The PDK used here is IHP SG13G2 with a modified .lib file: the timing, capacitance and power values were changed, while the .lef, .gds and wire RC files are unchanged. All results below are for the modified .lib, and differ from what the original PDK gives.

===== src/rtl/mem_wb_pkg.sv =====
// mem_wb_pkg: shared occupancy encodings and default widths for the MEM->WB stage
package mem_wb_pkg;
  typedef enum logic [1:0] {EMPTY = 2'd0, ONE = 2'd1, FULL = 2'd2} occ_t;
  localparam int DATA_WIDTH = 64;
  localparam int REG_ADDR_WIDTH = 3;
endpackage


===== src/rtl/mem_wb_fwd_mux.sv =====
// mem_wb_fwd_mux: one forwarding port, highest-index enabled lane match wins
module mem_wb_fwd_mux #(
  parameter int DATA_WIDTH = mem_wb_pkg::DATA_WIDTH,
  parameter int REG_ADDR_WIDTH = mem_wb_pkg::REG_ADDR_WIDTH,
  parameter int NUM_LANES = 2
) (
  input  logic                                valid,
  input  logic [NUM_LANES-1:0]                en,
  input  logic [NUM_LANES*REG_ADDR_WIDTH-1:0] w_reg,
  input  logic [NUM_LANES*DATA_WIDTH-1:0]     dout,
  input  logic [REG_ADDR_WIDTH-1:0]           raddr,
  output logic                                hit,
  output logic [DATA_WIDTH-1:0]               data
);
  always_comb begin
    hit = 1'b0;
    data = '0;
    for (int l = 0; l < NUM_LANES; l++)
      if (valid && en[l] && w_reg[l*REG_ADDR_WIDTH +: REG_ADDR_WIDTH] == raddr) begin
        hit = 1'b1;
        data = dout[l*DATA_WIDTH +: DATA_WIDTH];
      end
  end
endmodule


===== src/rtl/mem_wb_pipe_reg.sv =====
// mem_wb_pipe_reg: MEM->WB skid-buffered stage register with flush, r0 squash and forwarding
module mem_wb_pipe_reg #(
  parameter int DATA_WIDTH = mem_wb_pkg::DATA_WIDTH,
  parameter int REG_ADDR_WIDTH = mem_wb_pkg::REG_ADDR_WIDTH,
  parameter int NUM_LANES = 2,
  parameter int NUM_FWD = 2,
  parameter bit ZERO_REG_SQUASH = 1'b1
) (
  input  logic                                clk,
  input  logic                                reset,
  input  logic                                flush,
  input  logic                                in_valid,
  output logic                                in_ready,
  input  logic [NUM_LANES-1:0]                in_w_reg_en,
  input  logic [NUM_LANES*DATA_WIDTH-1:0]     in_dout,
  input  logic [NUM_LANES*REG_ADDR_WIDTH-1:0] in_w_reg,
  output logic                                out_valid,
  input  logic                                out_ready,
  output logic [NUM_LANES-1:0]                out_w_reg_en,
  output logic [NUM_LANES*DATA_WIDTH-1:0]     out_dout,
  output logic [NUM_LANES*REG_ADDR_WIDTH-1:0] out_w_reg,
  input  logic [NUM_FWD*REG_ADDR_WIDTH-1:0]   fwd_raddr,
  output logic [NUM_FWD-1:0]                  fwd_hit,
  output logic [NUM_FWD*DATA_WIDTH-1:0]       fwd_data
);
  import mem_wb_pkg::*;
  occ_t state, state_nxt;
  logic skid_valid;
  logic [NUM_LANES-1:0] main_en, skid_en, cap_en;
  logic [NUM_LANES*DATA_WIDTH-1:0] main_dout, skid_dout;
  logic [NUM_LANES*REG_ADDR_WIDTH-1:0] main_w_reg, skid_w_reg;
  logic in_fire, out_fire, load_main_in, load_skid, load_main_skid;
  assign in_ready = ~reset & (state != FULL);
  assign out_valid = state != EMPTY;
  assign in_fire = in_valid & in_ready;
  assign out_fire = out_valid & out_ready;
  assign out_w_reg_en = out_valid ? main_en : '0;
  assign out_dout = main_dout;
  assign out_w_reg = main_w_reg;
  always_comb begin
    cap_en = in_w_reg_en;
    for (int l = 0; l < NUM_LANES; l++)
      if (ZERO_REG_SQUASH && in_w_reg[l*REG_ADDR_WIDTH +: REG_ADDR_WIDTH] == '0) cap_en[l] = 1'b0;
  end
  // an out-of-range state code recovers to EMPTY
  always_comb begin
    state_nxt = flush ? EMPTY :
                state == EMPTY ? (in_fire ? ONE : EMPTY) :
                state == ONE ? ((in_fire && !out_fire) ? FULL : (!in_fire && out_fire) ? EMPTY : ONE) :
                state == FULL ? (out_fire ? ONE : FULL) : EMPTY;
    load_main_in = !flush && in_fire && (state == EMPTY || (state == ONE && out_fire));
    load_skid = !flush && in_fire && state == ONE && !out_fire;
    load_main_skid = !flush && state == FULL && out_fire;
  end
  always_ff @(posedge clk or posedge reset) begin
    if (reset) begin
      state <= EMPTY;
      skid_valid <= 1'b0;
      main_en <= '0;
      main_dout <= '0;
      main_w_reg <= '0;
      skid_en <= '0;
      skid_dout <= '0;
      skid_w_reg <= '0;
    end else begin
      state <= state_nxt;
      skid_valid <= state_nxt == FULL;
      if (load_skid) begin
        skid_en <= cap_en;
        skid_dout <= in_dout;
        skid_w_reg <= in_w_reg;
      end
      if (load_main_in) begin
        main_en <= cap_en;
        main_dout <= in_dout;
        main_w_reg <= in_w_reg;
      end else if (load_main_skid && skid_valid) begin
        main_en <= skid_en;
        main_dout <= skid_dout;
        main_w_reg <= skid_w_reg;
      end
    end
  end
  for (genvar r = 0; r < NUM_FWD; r++) begin : g_fwd
    mem_wb_fwd_mux #(
      .DATA_WIDTH(DATA_WIDTH), .REG_ADDR_WIDTH(REG_ADDR_WIDTH), .NUM_LANES(NUM_LANES)
    ) u_fwd (
      .valid(out_valid), .en(out_w_reg_en), .w_reg(main_w_reg), .dout(main_dout),
      .raddr(fwd_raddr[r*REG_ADDR_WIDTH +: REG_ADDR_WIDTH]),
      .hit(fwd_hit[r]), .data(fwd_data[r*DATA_WIDTH +: DATA_WIDTH])
    );
  end
endmodule


===== config.mk =====
export PLATFORM = ihp-sg13g2
export DESIGN_NAME = mem_wb_pipe_reg
export DESIGN_NICKNAME = d
export VERILOG_FILES = /design/src/rtl/mem_wb_pkg.sv /design/src/rtl/mem_wb_fwd_mux.sv /design/src/rtl/mem_wb_pipe_reg.sv
export SDC_FILE = /design/constraint.sdc
export NUM_CORES = 1
export LEC_CHECK = 0
export ABC_AREA = 0
export BUFFER_PORTS_ARGS = -buffer_cell sg13g2_buf_2
export CORE_MARGIN = 24
export CORE_UTILIZATION = 58
export DETAILED_ROUTE_END_ITERATION = 8
export HOLD_SLACK_MARGIN = 0.06
export LIB_FILES = /design/modified/sg13g2_stdcell_typ_1p20V_25C.lib
export MAX_ROUTING_LAYER = Metal4
export PLACE_DENSITY = 0.87
export SKIP_LAST_GASP = 1
export SYNTH_ARGS = -nofsm -noshare
export SYNTH_HDL_FRONTEND = slang
export SYNTH_SLANG_ARGS = --single-unit

===== constraint.sdc =====
create_clock -name clk -period 10.9 [get_ports clk]
set_clock_uncertainty 0.05 [all_clocks]
set_input_delay 0 -clock clk [delete_from_list [all_inputs] [get_ports clk]]
set_output_delay 0 -clock clk [all_outputs]
set_load 0.005 [all_outputs]

===== ihp-sg13g2_excerpts/config.mk =====
# From ihp-sg13g2/config.mk (excerpt)
# A value set with ?= is a default, which the design's own settings replace.
export DONT_USE_CELLS += \
sg13g2_lgcp_1 \
sg13g2_sighold \
sg13g2_slgcp_1 \
sg13g2_dfrbp_2
export IO_PLACER_V ?= Metal2
export IO_PLACER_H ?= Metal3
export CORE_MARGIN ?= 17.5
export PLACE_DENSITY ?= 0.65
export MIN_ROUTING_LAYER    ?= Metal2
export MAX_ROUTING_LAYER    ?= Metal5

===== ihp-sg13g2_excerpts/tech.lef =====
# From ihp-sg13g2/lef/sg13g2_tech.lef (excerpt)
LAYER Metal2
  TYPE ROUTING ;
  DIRECTION VERTICAL ;
  PITCH 0.48 ;
  WIDTH 0.20 ;
END Metal2
LAYER Metal3
  TYPE ROUTING ;
  DIRECTION HORIZONTAL ;
  PITCH 0.42 ;
  WIDTH 0.20 ;
END Metal3
LAYER Metal4
  TYPE ROUTING ;
  DIRECTION VERTICAL ;
  PITCH 0.48 ;
  WIDTH 0.20 ;
END Metal4
LAYER Metal5
  TYPE ROUTING ;
  DIRECTION HORIZONTAL ;
  PITCH 0.42 ;
  WIDTH 0.20 ;
END Metal5
# From ihp-sg13g2/lef/sg13g2_stdcell.lef (excerpt)
SITE CoreSite
  CLASS CORE ;
  SIZE 0.48 BY 3.78 ;
END CoreSite

===== ihp-sg13g2_excerpts/setRC.tcl =====
# From ihp-sg13g2/setRC.tcl (excerpt)
# Resistance in kohm and capacitance in pF, per um of wire. Final timing uses extracted values instead.
set_layer_rc -layer Metal2 -resistance 2.53519E-03 -capacitance 1.69121E-04
set_layer_rc -layer Metal3 -resistance 1.54329E-03 -capacitance 1.82832E-04
set_layer_rc -layer Metal4 -resistance 6.31424E-04 -capacitance 1.66454E-04
set_layer_rc -layer Metal5 -resistance 6.84051E-04 -capacitance 8.57431E-05
set_wire_rc -signal -resistance 2.07259E-03 -capacitance 1.73072E-04
set_wire_rc -clock -resistance 2.48603E-03 -capacitance 1.44812E-04

===== ihp-sg13g2_excerpts/modified/cells.lib =====
/* modified .lib: these are not the original PDK's values */
/* Excerpt of the modified library that the flow read. Cells: for some kinds of gate, the type with
   the most instances after synthesis of the first run. Some cells of the worst setup path after
   layout of the first run are included. Delay tables are given for some arcs of that path, cut to
   the rows and columns near its slews and loads. Where several tables fit an arc's edges, the
   slowest sets its delay; tables that set no delay on this path are left out. The other tables are
   samples, cut to their first index points. Everything else is left out. */
/* /design/modified/sg13g2_stdcell_typ_1p20V_25C.lib (modified) */
library (sg13g2_stdcell_typ_1p20V_25C) {
  delay_model : table_lookup;
  capacitive_load_unit (1,pf);
  leakage_power_unit : "1pW";
  time_unit : "1ns";
  voltage_unit : "1V";
  nom_voltage : 1.2;
  power_lut_template (POWER_7x7ds1) {
    variable_1 : input_transition_time;
    variable_2 : total_output_net_capacitance;
  }
  lu_table_template (TIMING_DELAY_7x7ds1) {
    variable_1 : input_net_transition;
    variable_2 : total_output_net_capacitance;
  }
  power_lut_template (passive_POWER_7x1ds1) {
    variable_1 : input_transition_time;
  }
  cell (sg13g2_a21o_1) {
    area : 12.7008;
    cell_leakage_power : 129.803;
    pin (X) {
      direction : "output";
      function : "((A1*A2)+B1)";
      max_capacitance : 0.3;
      timing () {
        related_pin : "A1";
        timing_sense : positive_unate;
        timing_type : combinational;
        cell_rise (TIMING_DELAY_7x7ds1) {
          index_1 ("0.0186, 0.0966, 0.174");
          index_2 ("0.001, 0.0234, 0.039");
          values ( \
            "0.0581535, 0.109051, 0.140741", \
            "0.083983, 0.13497, 0.166645", \
            "0.102288, 0.154084, 0.185783" \
          );
        }
      }
    }
    pin (A1) {
      direction : "input";
      capacitance : 0.00279911;
    }
    pin (A2) {
      direction : "input";
      capacitance : 0.00289156;
    }
    pin (B1) {
      direction : "input";
      capacitance : 0.00271058;
    }
  }
  cell (sg13g2_buf_1) {
    area : 7.2576;
    pin (X) {
      direction : "output";
      function : "A";
      max_capacitance : 0.3;
      timing () {
        related_pin : "A";
        timing_sense : positive_unate;
        timing_type : combinational;
        cell_rise (TIMING_DELAY_7x7ds1) {
          index_1 ("0.0966, 0.174, 0.3294, 0.6408");
          index_2 ("0.001, 0.0234, 0.039, 0.0648, 0.108");
          values ( \
            "0.0730174, 0.131321, 0.16973, 0.232927, 0.338821", \
            "0.0913334, 0.150286, 0.188622, 0.251926, 0.357678", \
            "0.116959, 0.17838, 0.216644, 0.279661, 0.38529", \
            "0.151409, 0.219127, 0.257063, 0.320001, 0.425236" \
          );
        }
      }
    }
    pin (A) {
      direction : "input";
      capacitance : 0.00323665;
    }
  }
  cell (sg13g2_buf_2) {
    area : 9.072;
    pin (X) {
      direction : "output";
      function : "A";
      max_capacitance : 0.6;
      timing () {
        related_pin : "A";
        timing_sense : positive_unate;
        timing_type : combinational;
        cell_rise (TIMING_DELAY_7x7ds1) {
          index_1 ("0.0966, 0.174");
          index_2 ("0.001, 0.0468");
          values ( \
            "0.0822874, 0.144956", \
            "0.103605, 0.167578" \
          );
        }
      }
    }
    pin (A) {
      direction : "input";
      capacitance : 0.00374554;
    }
  }
  cell (sg13g2_buf_8) {
    area : 23.5872;
    cell_leakage_power : 685.763;
    pin (X) {
      direction : "output";
      function : "A";
      max_capacitance : 2.4;
    }
    pin (A) {
      direction : "input";
      capacitance : 0.0122491;
    }
  }
  cell (sg13g2_dfrbpq_1) {
    area : 48.9888;
    cell_leakage_power : 439.044;
    pin (Q) {
      direction : "output";
      function : "IQ";
      max_capacitance : 0.3;
      timing () {
        related_pin : "CLK";
        timing_sense : non_unate;
        timing_type : rising_edge;
        cell_rise (TIMING_DELAY_7x7ds1) {
          index_1 ("0.0186, 0.0966");
          index_2 ("0.039, 0.0648");
          values ( \
            "0.270169, 0.343477", \
            "0.309197, 0.382139" \
          );
        }
      }
    }
    pin (CLK) {
      direction : "input";
      capacitance : 0.00423761;
      internal_power () {
        rise_power (passive_POWER_7x1ds1) {
          index_1 ("0.0186, 0.0966, 0.174");
          values ( \
            "0.0122619, 0.0118332, 0.0118625" \
          );
        }
      }
    }
    pin (D) {
      direction : "input";
      capacitance : 0.00217202;
    }
    pin (RESET_B) {
      direction : "input";
      capacitance : 0.00778259;
    }
    ff (IQ,IQN) {
      clear : "RESET_B'";
      clocked_on : "CLK";
      next_state : "D";
    }
  }
  cell (sg13g2_inv_1) {
    area : 5.4432;
    cell_leakage_power : 42.2121;
    pin (Y) {
      direction : "output";
      function : "!(A)";
      max_capacitance : 0.3;
      timing () {
        related_pin : "A";
        timing_sense : negative_unate;
        timing_type : combinational;
        cell_rise (TIMING_DELAY_7x7ds1) {
          index_1 ("0.0186, 0.0966");
          index_2 ("0.001, 0.0234");
          values ( \
            "0.0111049, 0.0458443", \
            "0.02151, 0.0687847" \
          );
        }
      }
    }
    pin (A) {
      direction : "input";
      capacitance : 0.00447322;
    }
  }
  cell (sg13g2_mux2_1) {
    area : 18.144;
    cell_leakage_power : 147.803;
    pin (X) {
      direction : "output";
      function : "(!S*A0)+(S*A1)";
      max_capacitance : 0.3;
      timing () {
        related_pin : "A0";
        timing_sense : positive_unate;
        timing_type : combinational;
        cell_rise (TIMING_DELAY_7x7ds1) {
          index_1 ("0.0186, 0.0966");
          index_2 ("0.001, 0.0234");
          values ( \
            "0.0707639, 0.134018", \
            "0.102573, 0.166126" \
          );
        }
      }
      internal_power () {
        related_pin : "S";
        rise_power (POWER_7x7ds1) {
          index_1 ("0.0186, 0.0966, 0.174");
          index_2 ("0.001, 0.0234");
          values ( \
            "0.00798756, 0.00832249", \
            "0.00790718, 0.00822512", \
            "0.00787972, 0.00813536" \
          );
        }
      }
    }
    pin (A0) {
      direction : "input";
      capacitance : 0.0040596;
    }
    pin (A1) {
      direction : "input";
      capacitance : 0.00421153;
    }
    pin (S) {
      direction : "input";
      capacitance : 0.00737345;
    }
  }
  cell (sg13g2_nand2_1) {
    area : 7.2576;
    cell_leakage_power : 62.5591;
    pin (Y) {
      direction : "output";
      function : "!(A*B)";
      max_capacitance : 0.3;
      timing () {
        related_pin : "B";
        timing_sense : negative_unate;
        timing_type : combinational;
        cell_fall (TIMING_DELAY_7x7ds1) {
          index_1 ("0.0966, 0.174, 0.3294");
          index_2 ("0.001, 0.0234");
          values ( \
            "0.0364136, 0.100687", \
            "0.0451224, 0.119779", \
            "0.0563232, 0.151027" \
          );
        }
      }
      internal_power () {
        related_pin : "B";
        rise_power (POWER_7x7ds1) {
          index_1 ("0.0186, 0.0966");
          index_2 ("0.001, 0.0234");
          values ( \
            "0.00289641, 0.00311548", \
            "0.00266989, 0.00291335" \
          );
        }
      }
    }
    pin (A) {
      direction : "input";
      capacitance : 0.00372285;
    }
    pin (B) {
      direction : "input";
      capacitance : 0.00384177;
    }
  }
  cell (sg13g2_nor2_1) {
    area : 7.2576;
    cell_leakage_power : 52.2418;
    pin (Y) {
      direction : "output";
      function : "!(A+B)";
      max_capacitance : 0.3;
    }
    pin (A) {
      direction : "input";
      capacitance : 0.00307109;
    }
    pin (B) {
      direction : "input";
      capacitance : 0.00294825;
    }
  }
  cell (sg13g2_nor4_1) {
    area : 10.8864;
    pin (Y) {
      direction : "output";
      function : "!(A+B+C+D)";
      max_capacitance : 0.3;
      timing () {
        related_pin : "A";
        timing_sense : negative_unate;
        timing_type : combinational;
        cell_rise (TIMING_DELAY_7x7ds1) {
          index_1 ("0.0186, 0.0966, 0.174, 0.3294");
          index_2 ("0.0234, 0.039, 0.0648");
          values ( \
            "0.206605, 0.305624, 0.469128", \
            "0.220683, 0.319953, 0.483815", \
            "0.23111, 0.330576, 0.494504", \
            "0.249565, 0.349348, 0.513429" \
          );
        }
      }
    }
    pin (A) {
      direction : "input";
      capacitance : 0.00301662;
    }
    pin (B) {
      direction : "input";
      capacitance : 0.00303303;
    }
    pin (C) {
      direction : "input";
      capacitance : 0.00300205;
    }
    pin (D) {
      direction : "input";
      capacitance : 0.00286092;
    }
  }
  cell (sg13g2_o21ai_1) {
    area : 9.072;
    cell_leakage_power : 153.234;
    pin (Y) {
      direction : "output";
      function : "!((A1+A2)*B1)";
      max_capacitance : 0.3;
      timing () {
        related_pin : "A1";
        timing_sense : negative_unate;
        timing_type : combinational;
        cell_fall (TIMING_DELAY_7x7ds1) {
          index_1 ("0.0186, 0.0966, 0.174, 0.3294");
          index_2 ("0.001, 0.0234");
          values ( \
            "0.041245, 0.125832", \
            "0.0651589, 0.157134", \
            "0.0799985, 0.183605", \
            "0.0992083, 0.226549" \
          );
        }
      }
      timing () {
        related_pin : "B1";
        timing_sense : negative_unate;
        timing_type : combinational;
        when : "(!A1 * A2)";
        cell_rise (TIMING_DELAY_7x7ds1) {
          index_1 ("0.0186, 0.0966");
          index_2 ("0.001, 0.0234");
          values ( \
            "0.0233281, 0.0924381", \
            "0.0444929, 0.131058" \
          );
        }
      }
    }
    pin (A1) {
      direction : "input";
      capacitance : 0.00407958;
    }
    pin (A2) {
      direction : "input";
      capacitance : 0.00404213;
    }
    pin (B1) {
      direction : "input";
      capacitance : 0.00388365;
    }
  }
  cell (sg13g2_or2_1) {
    area : 9.072;
    cell_leakage_power : 79.2775;
    pin (X) {
      direction : "output";
      function : "(A+B)";
      max_capacitance : 0.3;
      timing () {
        related_pin : "A";
        timing_sense : positive_unate;
        timing_type : combinational;
        cell_rise (TIMING_DELAY_7x7ds1) {
          index_1 ("0.0186, 0.0966");
          index_2 ("0.001, 0.0234, 0.039");
          values ( \
            "0.0315654, 0.068511, 0.0928334", \
            "0.052377, 0.0896157, 0.113968" \
          );
        }
      }
    }
    pin (A) {
      direction : "input";
      capacitance : 0.00338219;
    }
    pin (B) {
      direction : "input";
      capacitance : 0.00314705;
    }
  }
  cell (sg13g2_xor2_1) {
    area : 14.5152;
    cell_leakage_power : 160.791;
    pin (X) {
      direction : "output";
      function : "(A^B)";
      max_capacitance : 0.3;
      timing () {
        related_pin : "A";
        timing_sense : non_unate;
        timing_type : combinational;
        cell_rise (TIMING_DELAY_7x7ds1) {
          index_1 ("0.0186, 0.0966");
          index_2 ("0.001, 0.0234, 0.039");
          values ( \
            "0.0346485, 0.112494, 0.165809", \
            "0.0515304, 0.132023, 0.185512" \
          );
        }
      }
    }
    pin (A) {
      direction : "input";
      capacitance : 0.00838809;
    }
    pin (B) {
      direction : "input";
      capacitance : 0.00749799;
    }
  }
}

# results with the modified .lib
---- Use of the excerpt's cells after synthesis of the first run ----
cells by type
  cell                           number  area (µm²)
  mux2_1                         405     7348.3
  dfrbpq_1                       274     13422.9
  nand2_1                        260     1887.0
  o21ai_1                        134     1215.6
  buf_8                          70      1651.1
  xor2_1                         12      174.2
  buf_2                          11      99.8
  nor2_1                         6       43.5
  inv_1                          5       27.2
  a21o_1                         2       25.4
  nor4_1                         2       21.8
  or2_1                          2       18.1
  buf_1                          2       14.5
  types not in the excerpt (10)  25      477.1
  all cells                      1210    26426.7

---- Slew, load and delay along the final worst setup path of the first run ----
Extracted parasitics: loads include the wires, and delays are computed at the effective capacitance, not at the whole load.
launch
  path type ............................... flip-flop to output port
  launch clock arrival .................... 0.2976 ns
arc by arc
  cell      pins    edge in and out  wire delay to the input (ns)  slew at the input (ns)  fanout  load capacitance (pF)  cell delay (ns)
  dfrbpq_1  CLK->Q  rise->rise       0.0000                        0.0253                  6       0.0406                 0.2778
  o21ai_1   A1->Y   rise->fall       0.0003                        0.1727                  3       0.0203                 0.1687
  nor4_1    A->Y    fall->rise       0.0002                        0.1319                  7       0.0492                 0.3889
  buf_1     A->X    rise->rise       0.0017                        0.4587                  8       0.0456                 0.2490
  buf_1     A->X    rise->rise       0.0010                        0.1690                  4       0.0259                 0.1550
  buf_1     A->X    rise->rise       0.0003                        0.0989                  7       0.0579                 0.2146
  buf_1     A->X    rise->rise       0.0037                        0.2107                  5       0.0259                 0.1628
  buf_1     A->X    rise->rise       0.0002                        0.0990                  7       0.0369                 0.1648
  buf_1     A->X    rise->rise       0.0007                        0.1371                  8       0.0467                 0.1980
  nand2_1   B->Y    rise->fall       0.0009                        0.1719                  1       0.0055                 0.0598
  o21ai_1   B1->Y   fall->rise       0.0000                        0.0360                  1       0.0094                 0.0552
  buf_2     A->X    rise->rise       0.0002                        0.1154                  1       0.0091                 0.0985
end of the path
  arrival time ............................ 2.5002 ns
  data required time ...................... 10.8500 ns
  slack ................................... 8.3498 ns

# results with the modified .lib
==> metrics.yaml, run 1 <==
yosys:
  synth_cells: 1210
  synth_area_per_cell_um2: 21.8
  synthDistinctLibCells: 23
  synth_flop_cell: "dfrbpq_1"
  yosysWarnings: 1
  yosys.area.top_type: "dfrbpq_1"
  synth_most_common_cell: "mux2_1"
  netlist_area_um2: 26400
  yosys-top-cells-count: "405 x mux2_1, 274 x dfrbpq_1, 260 x nand2_1"
  synthTopCellsByArea: "dfrbpq_1 51%, mux2_1 28%, nand2_1 7.1%, buf_8 6.2%, o21ai_1 4.6%"
  synth_seq_cells: 274
  yosysSeqAreaShare: 0.508
  yosysTopAreaCellShare: 0.508
  syn-num-nets: 1357
min_path:
  hold_path_class: "input pin to flop"
  min_to: "skid_dout[2]"
  hold-path-cell-count: 3
  min_from: "in_dout[2]"
worst_setup_path:
  cp_max_fo: 8
  cp-start-kind: "flop"
  cp.arrival_ns: 2.50
  reg2reg_to: "out_dout[10]"
  critPathKind: "flop to primary output"
  end_kind: "primary output"
  reg2reg_slack_ns: 8.48
  reg2reg_depth: 10
  cp.required_ns: 10.85
  reg2reg_from: "skid_valid"
power_and_ir_drop:
  p_leak_nw: 805
  p_per_area_nw_per_um2: 115
  ir_worst_vdd_uv: 989
grt:
  grt_pass1_wl_um: 106000
  grt_overflow: 0
  grt_pass1_vias: 12800
  antenna_found_initial: 0
  grt_max_degree: 9
  grtUsageTotal: 0.186
timing:
  setup-violations-final: 0
  worst_hold_slack_ns: 0.169
  rsz0062_at_grt: "no"
  tightest_slew_ns: 0.532
  maxSlewHeadroom: 0.788
  fmax_mhz: 392
  drv_slew: 0
  finalCritPeriodShare: 0.234
  post-route-min-period_ns: 2.55
  drv_fanout: 0
  finalHoldViolations: 0
  fin_tns_setup_ns: 0
detailed_routing:
  antenna_left: 0
  drt-total-wl_um: 72500
  vias: 12800
  drt_iter0_markers: 956
  via_per_inst: 6.73
  drc: 0
  firstDrtPassIters: 5
  post_drt_wl_per_cell_um: 38.2
die:
  num_io_pins: 415
  chipHeight_um: 261
  die_w_um: 261
  taps: 0
  coreArea_um2: 44300
  design.die.area_um2: 68400
  start_util: 0.596
  num_rows: 55
finish:
  antenna_cells: 0
  fillCellCount: 1521
  regArea_um2: 13400
  synthToLayoutAreaGrowth_pct: 27.9
  multi_input_area_um2: 10900
  fin_nets: 2039
  drive_gt1_frac: 0.247
clock_tree:
  root_buffer: "buf_8"
  clock-sinks: 274
  clkLatencyLatePin_ns: 0.30
  postCtsSetupRepairBufs: 0
  cts.reportedPaths.clkPinSlew_ns: 0.03
  numCtsBuffers: 44
  h-tree-depth: 3
  cts_tree: "done"
  cts.path.max_buffers: 3
outcome:
  status: "completed"
place:
  numPortBuffers: 414
  dp_hpwl_um: 49900
  place_congestion: 0.788
flow_run:
  max_cap_viol_count: 0
## cell type report
type / instances / share of cell area
inverters: 6 / 0.00102
clock buffers: 50 / 0.0613
multi-input cells: 837 / 0.323
repair buffers: 729 / 0.218
flip-flops and latches: 274 / 0.397
## worst max-delay path, cell delays in order, from the launching register on
cell	delay, ns
dfrbpq_1	0.28
o21ai_1	0.17
nor4_1	0.39
buf_1	0.25
buf_1	0.16
buf_1	0.21
buf_1	0.16
buf_1	0.16
buf_1	0.20
nand2_1	0.06
o21ai_1	0.06
buf_2	0.10
## where the power goes
group / internal [mW] / switching (mW)
Clock: 1.03 / 0.405
Combinational: 0.318 / 0.180
Sequential: 1.80 / 0.157
Total: 3.15 / 0.741
## cell families (layout without fill, tap and decap cells)
family                 Yosys count  in the layout  synth area share
AND/OR/NAND/NOR                283            283            0.0806
XOR/XNOR                        12             12           0.00659
AO/OA/AOI/OAI                  137            137            0.0474
flip-flops                     274            274             0.508
buffers and inverters           99            785            0.0794
multiplexers                   405            405             0.278
## per-layer routing
| layer | wire length (um) | vias to the layer above | GRT usage |
|---|---|---|---|
| Metal1 | - | 5781 | - |
| Metal2 | 38100 | 6258 | 0.355 |
| Metal3 | 29200 | 717 | 0.187 |
| Metal4 | 5160 | 0 | 0.0155 |
| Metal5 | 0 | - | - |
## worst max path at each step
stage	start	to	slack [ns]	depth (start not counted)
floorplan	reset	main_en[0]	6.80	1
global placement	skid_valid	out_dout[85]	8.69	10
detailed placement	skid_valid	out_dout[81]	8.60	10
CTS	skid_valid	fwd_data[89]	8.42	10
global route	skid_valid	fwd_data[88]	8.16	10
finish	skid_valid	fwd_data[34]	8.35	11
## cells in the final DEF, fill, tap and decap left out, types with 2 or more instances in the layout
cell type and count:
o21ai_1 134, nor2b_1 2, nand2b_1 4, dlygate4sd3_1 147, nor4_1 2, buf_16 41, nor3_1 2, inv_1 5
buf_2 414, a21o_1 2, or2_1 2, buf_1 168, mux2_1 405, nor4_2 3, nor2_1 6, nand2_1 260
xor2_1 12, dfrbpq_1 274, buf_8 9
## what timing repair did
action | 4_1_cts | 5_1_grt
endpoints found under the hold margin | 276 | 0
hold buffers | 147 | 0
setup endpoints to repair | 0 | 0
resized for setup | 0 | 0
## metrics by stage
step / setup WS (ns) / utilization / instance area [um^2] / total power, mW / instances
after floorplan: 6.80 / - / 26400 / 2.15 / 1210
after global placement: 8.69 / 0.662 / 29300 / 2.36 / 1699
after detailed placement: 8.60 / 0.662 / 29300 / 2.38 / 1699
after CTS: 8.42 / 0.763 / 33800 / 3.87 / 1896
after global routing: 8.16 / 0.763 / 33800 / 3.97 / 1896
final: 8.35 / 0.763 / 33800 / 3.90 / 1896
No activity file was read; power rests on OpenSTA's default activity.
==> run 2, diff against run 1 <==
- ABC_AREA: 0 -> 1
- CORE_UTILIZATION: 58 -> 57
- PLACE_DENSITY: 0.87 -> 0.83
- clock period: 10.9 -> 2.4 ns (I/O delays scaled with it)
# results with the modified .lib
==> metrics.yaml, run 2 <==
worst_setup_path:
  crit_top_cell: "buf_1"
  cp.arrival_ns: 1.71
  end_kind: "primary output"
  cp_num_buf_inv: 6
  path_cells: "inv_2 -> nor2_1 -> nor2_2 -> nand2_2 -> buf_1 -> buf_1 -> buf_1 -> buf_1 -> nor3_1 -> nor2_1 -> nor2b_1 -> buf_2"
  crit_path_top_delay_cell: "dfrbpq_1"
  cp-start-kind: "flop"
  cp.required_ns: 2.35
  cpPeakStageDelay_ns: 0.28
  cp_max_fo: 8
  critPathKind: "flop to primary output"
  crit_family: "buffers and inverters"
die:
  num_rows: 62
  num_io_pins: 415
  start_util: 0.582
  coreArea_um2: 55900
  chipHeight_um: 287
  taps: 0
  die_w_um: 287
  design.die.area_um2: 82300
place:
  place_ws_ns: 1.01
  dp_hpwl_um: 63400
  numPortBuffers: 414
  place_inst: 2777
  place_congestion: 0.784
finish:
  synthToLayoutAreaGrowth_pct: 19.8
  final_cell_mix: "558 x nor2_1, 425 x buf_2, 277 x inv_1, 274 x dfrbpq_1, 270 x nor2b_1"
  fin_cells: 2994
  final_common_cell: "nor2_1"
  multi_input_area_um2: 13600
  fin_nets: 3136
  regArea_um2: 13400
  drive_gt1_frac: 0.255
  fillCellCount: 2566
detailed_routing:
  dr_wl_metal3_um: 36500
  antenna_left: 0
  drt_iter0_markers: 1172
  via_per_inst: 5.75
  vias: 17200
  metal2Wirelength_um: 41000
  maxUsedRoutingLayer: "Metal4"
  drt-total-wl_um: 83000
  firstDrtPassIters: 5
  drc: 0
  post_drt_wl_per_cell_um: 27.7
  dr_wl_metal4_um: 5550
yosys:
  synthDistinctLibCells: 24
  synth_comb_area_leader: "simple AND/OR/NAND/NOR gates"
  yosysWarnings: 1
  synthSimpleGateAreaFrac: 0.377
  synthTopCellsByArea: "dfrbpq_1 41%, nor2_1 12%, buf_8 7.6%, nor2b_1 7.5%, nor2_2 5.4%"
  syn-num-nets: 2406
  yosys-top-cells-count: "558 x nor2_1, 278 x inv_1, 274 x dfrbpq_1"
  synth_most_common_cell: "nor2_1"
  netlist_area_um2: 32500
  yosysTopAreaCellShare: 0.413
  synth_compound_area_frac: 0.0382
  synth_flop_cell: "dfrbpq_1"
  synthMuxAreaShare: 0
  synth_cells: 2259
  synthXorXnorAreaFrac: 0.00178
  synth_area_per_cell_um2: 14.4
  synth_seq_cells: 274
  yosysSeqAreaShare: 0.413
  yosys.area.top_type: "dfrbpq_1"
clock_tree:
  cts.path.max_buffers: 3
  root_buffer: "buf_8"
  cts.reportedPaths.clkPinSlew_ns: 0.03
  numCtsBuffers: 44
  cts.repair.resized: 0
  clkLatencyLatePin_ns: 0.30
  h-tree-depth: 3
  clock-sinks: 274
  cts_tree: "done"
grt:
  grt_pass1_wl_um: 125000
  grt_max_degree: 9
  grt_pass1_vias: 17200
  grt_overflow: 0
  antenna_found_initial: 1
  grtUsageTotal: 0.178
timing:
  rsz0062_at_grt: "no"
  worst_hold_slack_ns: 0.119
  drv_slew: 0
  fin_tns_setup_ns: 0
  maxSlewHeadroom: 0.872
  tightest_slew_ns: 0.320
  fmax_mhz: 568
  setup-violations-final: 0
  post-route-min-period_ns: 1.76
  worst_slack_ns: 0.639
  finalCritPeriodShare: 0.734
  drv_fanout: 0
  finalHoldViolations: 0
flow_run:
  max_cap_viol_count: 0
min_path:
  hold_path_class: "input pin to flop"
outcome:
  status: "completed"
power_and_ir_drop:
  p_leak_nw: 1080
  ir_worst_vdd_uv: 11400
  p_per_area_nw_per_um2: 450
run 2: repair_timing:
item,in CTS,in global routing
endpoints found under the hold margin,277,0
hold buffers,166,0
setup buffers,0,0
run 2: cells by family after synthesis:
logic type | Yosys count
and+or+nand+nor | 1410
buffers and inverters | 434
DFF | 274
AOI/OAI and AO/OA | 137
xor gates and xnor gates | 4
run 2: stage by stage:
stage / util / cell area, um^2 / power (mW)
finish: 0.697 / 39000 / 17.5
global route: 0.697 / 39000 / 18.0
CTS: 0.697 / 39000 / 17.5
detailed placement: 0.611 / 34200 / 10.7
global placement: 0.611 / 34200 / 10.6
floorplan: - / 32500 / 9.79
run 2: path summary, 6_finish.rpt:
check | startpoint | end | slack (ns) | cells past startpoint
setup reg to reg | skid_valid | out_dout[120] | 0.67 | 11
max in group asynchronous | reset | out_dout[58] | 1.18 | 7
hold / removal | in_dout[48] | skid_dout[48] | 0.12 | 4
hold reg to reg | skid_dout[18] | skid_dout[18] | 0.21 | 2
min in group asynchronous | reset | skid_dout[75] | 0.29 | 3
setup / recovery | out_w_reg[4] | fwd_data[49] | 0.64 | 12
run 2: report_power, final:
part / internal (mW) / switching (mW)
Clock: 4.68 / 1.84
Combinational: 1.57 / 1.30
Sequential: 7.73 / 0.412
run 2: area by class of cell:
cell class,count,area share
inverter,280,0.0393
clock buffer,50,0.0532
multi-input combinational,1551,0.348
sequential,274,0.345
antenna,1,0.000140
timing repair buffer,838,0.215
run 2: worst register-to-register path, stage by stage, from the launching register on:
cell	delay, ns
dfrbpq_1	0.20
nor2b_2	0.09
nor3_2	0.03
dlygate4sd3_1	0.36
nand2_2	0.06
buf_2	0.12
buf_1	0.16
buf_1	0.18
buf_1	0.20
nor2b_1	0.05
nor2_1	0.08
nand2_2	0.04
run 2: routing by layer:
metal   up-vias  track usage
Metal3      764        0.200
Metal1     8576            -
Metal2     7879        0.318
Metal4        0       0.0119
Metal5        -            -
==> run 3, diff against run 2 <==
- CORE_UTILIZATION: 57 -> 51
- PLACE_DENSITY: 0.83 -> 0.79
- clock period: 2.4 -> 1.4 ns (I/O delays scaled with it)
# results with the modified .lib
==> metrics.yaml, run 3 (synthesis results as in run 2) <==
timing:
  drv_fanout: 0
  setup-violations-final: 0
  post-route-min-period_ns: 1.31
  drv_slew: 0
  fmax_mhz: 761
  rsz0062_at_grt: "yes"
  tightest_slew_ns: 0.296
  maxSlewHeadroom: 0.882
  finalCritPeriodShare: 0.939
  finalHoldViolations: 0
power_and_ir_drop:
  ir_worst_vdd_uv: 14800
  p_per_area_nw_per_um2: 767
  p_leak_nw: 1380
  finalPower_mw: 30.1
worst_setup_path:
  reg2reg_to: "out_dout[1]"
  cp.arrival_ns: 1.26
  crit_top_cell: "buf_4"
  reg2reg_slack_ns: 0.12
  crit_start: "out_w_reg[3]"
  cp.required_ns: 1.35
  cpPeakStageDelay_ns: 0.23
  critPathKind: "flop to primary output"
  reg2reg_from: "skid_valid"
  cp_max_fo: 8
  reg2reg_depth: 9
  end_kind: "primary output"
  crit_family: "buffers and inverters"
  cp-start-kind: "flop"
  crit_path_top_delay_cell: "dfrbpq_2"
  cp_num_buf_inv: 5
  path_cells: "buf_1 -> xor2_1 -> nor2_1 -> nand2_1 -> nand2_2 -> buf_4 -> buf_4 -> buf_4 -> nor2b_1 -> buf_2"
die:
  die_w_um: 301
  start_util: 0.517
  num_rows: 66
  taps: 0
  num_io_pins: 415
  chipHeight_um: 301
  design.die.area_um2: 90300
  coreArea_um2: 63000
detailed_routing:
  drt-total-wl_um: 82400
  antenna_left: 0
  firstDrtPassIters: 7
  vias: 17000
  maxUsedRoutingLayer: "Metal4"
  dr_wl_metal4_um: 4310
  drt_iter0_markers: 1219
  drc: 0
  post_drt_wl_per_cell_um: 27.5
  metal2Wirelength_um: 40300
  dr_wl_metal3_um: 37800
  via_per_inst: 5.65
finish:
  regArea_um2: 13400
  fin_cells: 3002
  drive_gt1_frac: 0.283
  multi_input_area_um2: 13600
  final_common_cell: "nor2_1"
  fin_util: 0.624
  final_cell_mix: "558 x nor2_1, 470 x buf_2, 277 x inv_1, 270 x nor2b_1, 266 x dfrbpq_1"
  fillCellCount: 3211
  antenna_cells: 0
  synthToLayoutAreaGrowth_pct: 20.7
  stdcell_area_um2: 39300
  fin_nets: 3145
clock_tree:
  clkLatencyLatePin_ns: 0.30
  cts.path.max_buffers: 3
  h-tree-depth: 3
  cts.reportedPaths.clkPinSlew_ns: 0.02
  clock-sinks: 274
  numCtsBuffers: 44
  cts_tree: "done"
  root_buffer: "buf_8"
grt:
  grt_pass1_vias: 17200
  grtUsageTotal: 0.161
  grt_pass1_wl_um: 124000
  antenna_found_initial: 0
  grt_max_degree: 9
  grt_overflow: 0
place:
  placed_cell_area_um2: 34600
  place_congestion: 0.789
  dp_hpwl_um: 64700
  place_inst: 2800
  numPortBuffers: 414
flow_run:
  max_cap_viol_count: 0
outcome:
  status: "completed"
min_path:
  hold-path-cell-count: 4
  min_to: "skid_dout[70]"
  min_from: "in_dout[70]"
  hold_path_class: "input pin to flop"
[run 3: changes by cell type in the layout (fill, tap and decap cells not counted), sizes merged]
cell / change
antennanp: -1
dlygate4sd3: -23
buf: +32
[run 3: worst max path at each step]
stage | end | slack, ns | cells past startpoint
4_1_cts | fwd_data[60] | 0.005 | 10
3_3_place_gp | fwd_data[97] | 0.21 | 11
5_1_grt | fwd_data[37] | -0.007 | 9
2_1_floorplan | main_en[0] | 0.14 | 1
3_5_place_dp | fwd_data[93] | 0.15 | 11
6_report | fwd_data[37] | 0.09 | 10
[run 3: cell type report]
class                           count  area share
Timing Repair Buffer              847       0.221
Multi-Input combinational cell   1551       0.345
Inverter                          280      0.0390
Clock buffer                       50      0.0528
Sequential cell                   274       0.342
[run 3: repair_timing]
action                                  in CTS  in global routing
setup buffers                                4                  5
resized for setup                           20                 49
endpoints found under the hold margin      283                  0
pin swaps                                    2                  2
hold buffers                               143                  0
endpoints found under the setup margin     110                103
[run 3: routing by layer]
| metal | vias to the layer above | track usage |
|---|---|---|
| Metal3 | 606 | 0.190 |
| Metal4 | 0 | 0.00892 |
| Metal1 | 8575 | - |
| Metal2 | 7795 | 0.275 |
| Metal5 | - | - |
[run 3: worst register-to-register path, stage delays in order, from the launching register on]
cell,delay (ns)
dfrbpq_2,0.19
nor2b_2,0.06
nor3_2,0.08
nand2_2,0.11
dlygate4sd3_1,0.38
buf_1,0.09
buf_1,0.13
nor2b_1,0.04
nor2_1,0.02
nand2_2,0.02
[run 3: per-stage QoR]
stage / worst slack (ns) / setup TNS [ns] / hold slack [ns]
4_1_cts: 0.00456 / 0 / 0.0781
3_5_place_dp: 0.148 / 0 / 0.0917
6_report: 0.0858 / 0 / 0.118
2_1_floorplan: 0.144 / 0 / -0.0353
5_1_grt: -0.00657 / -0.0135 / 0.0736
3_3_place_gp: 0.207 / 0 / 0.0893
[run 3: power by group]
part | switching (mW) | internal, mW
Clock | 3.20 | 8.03
Sequential | 0.706 | 13.3
Combinational | 2.21 | 2.70
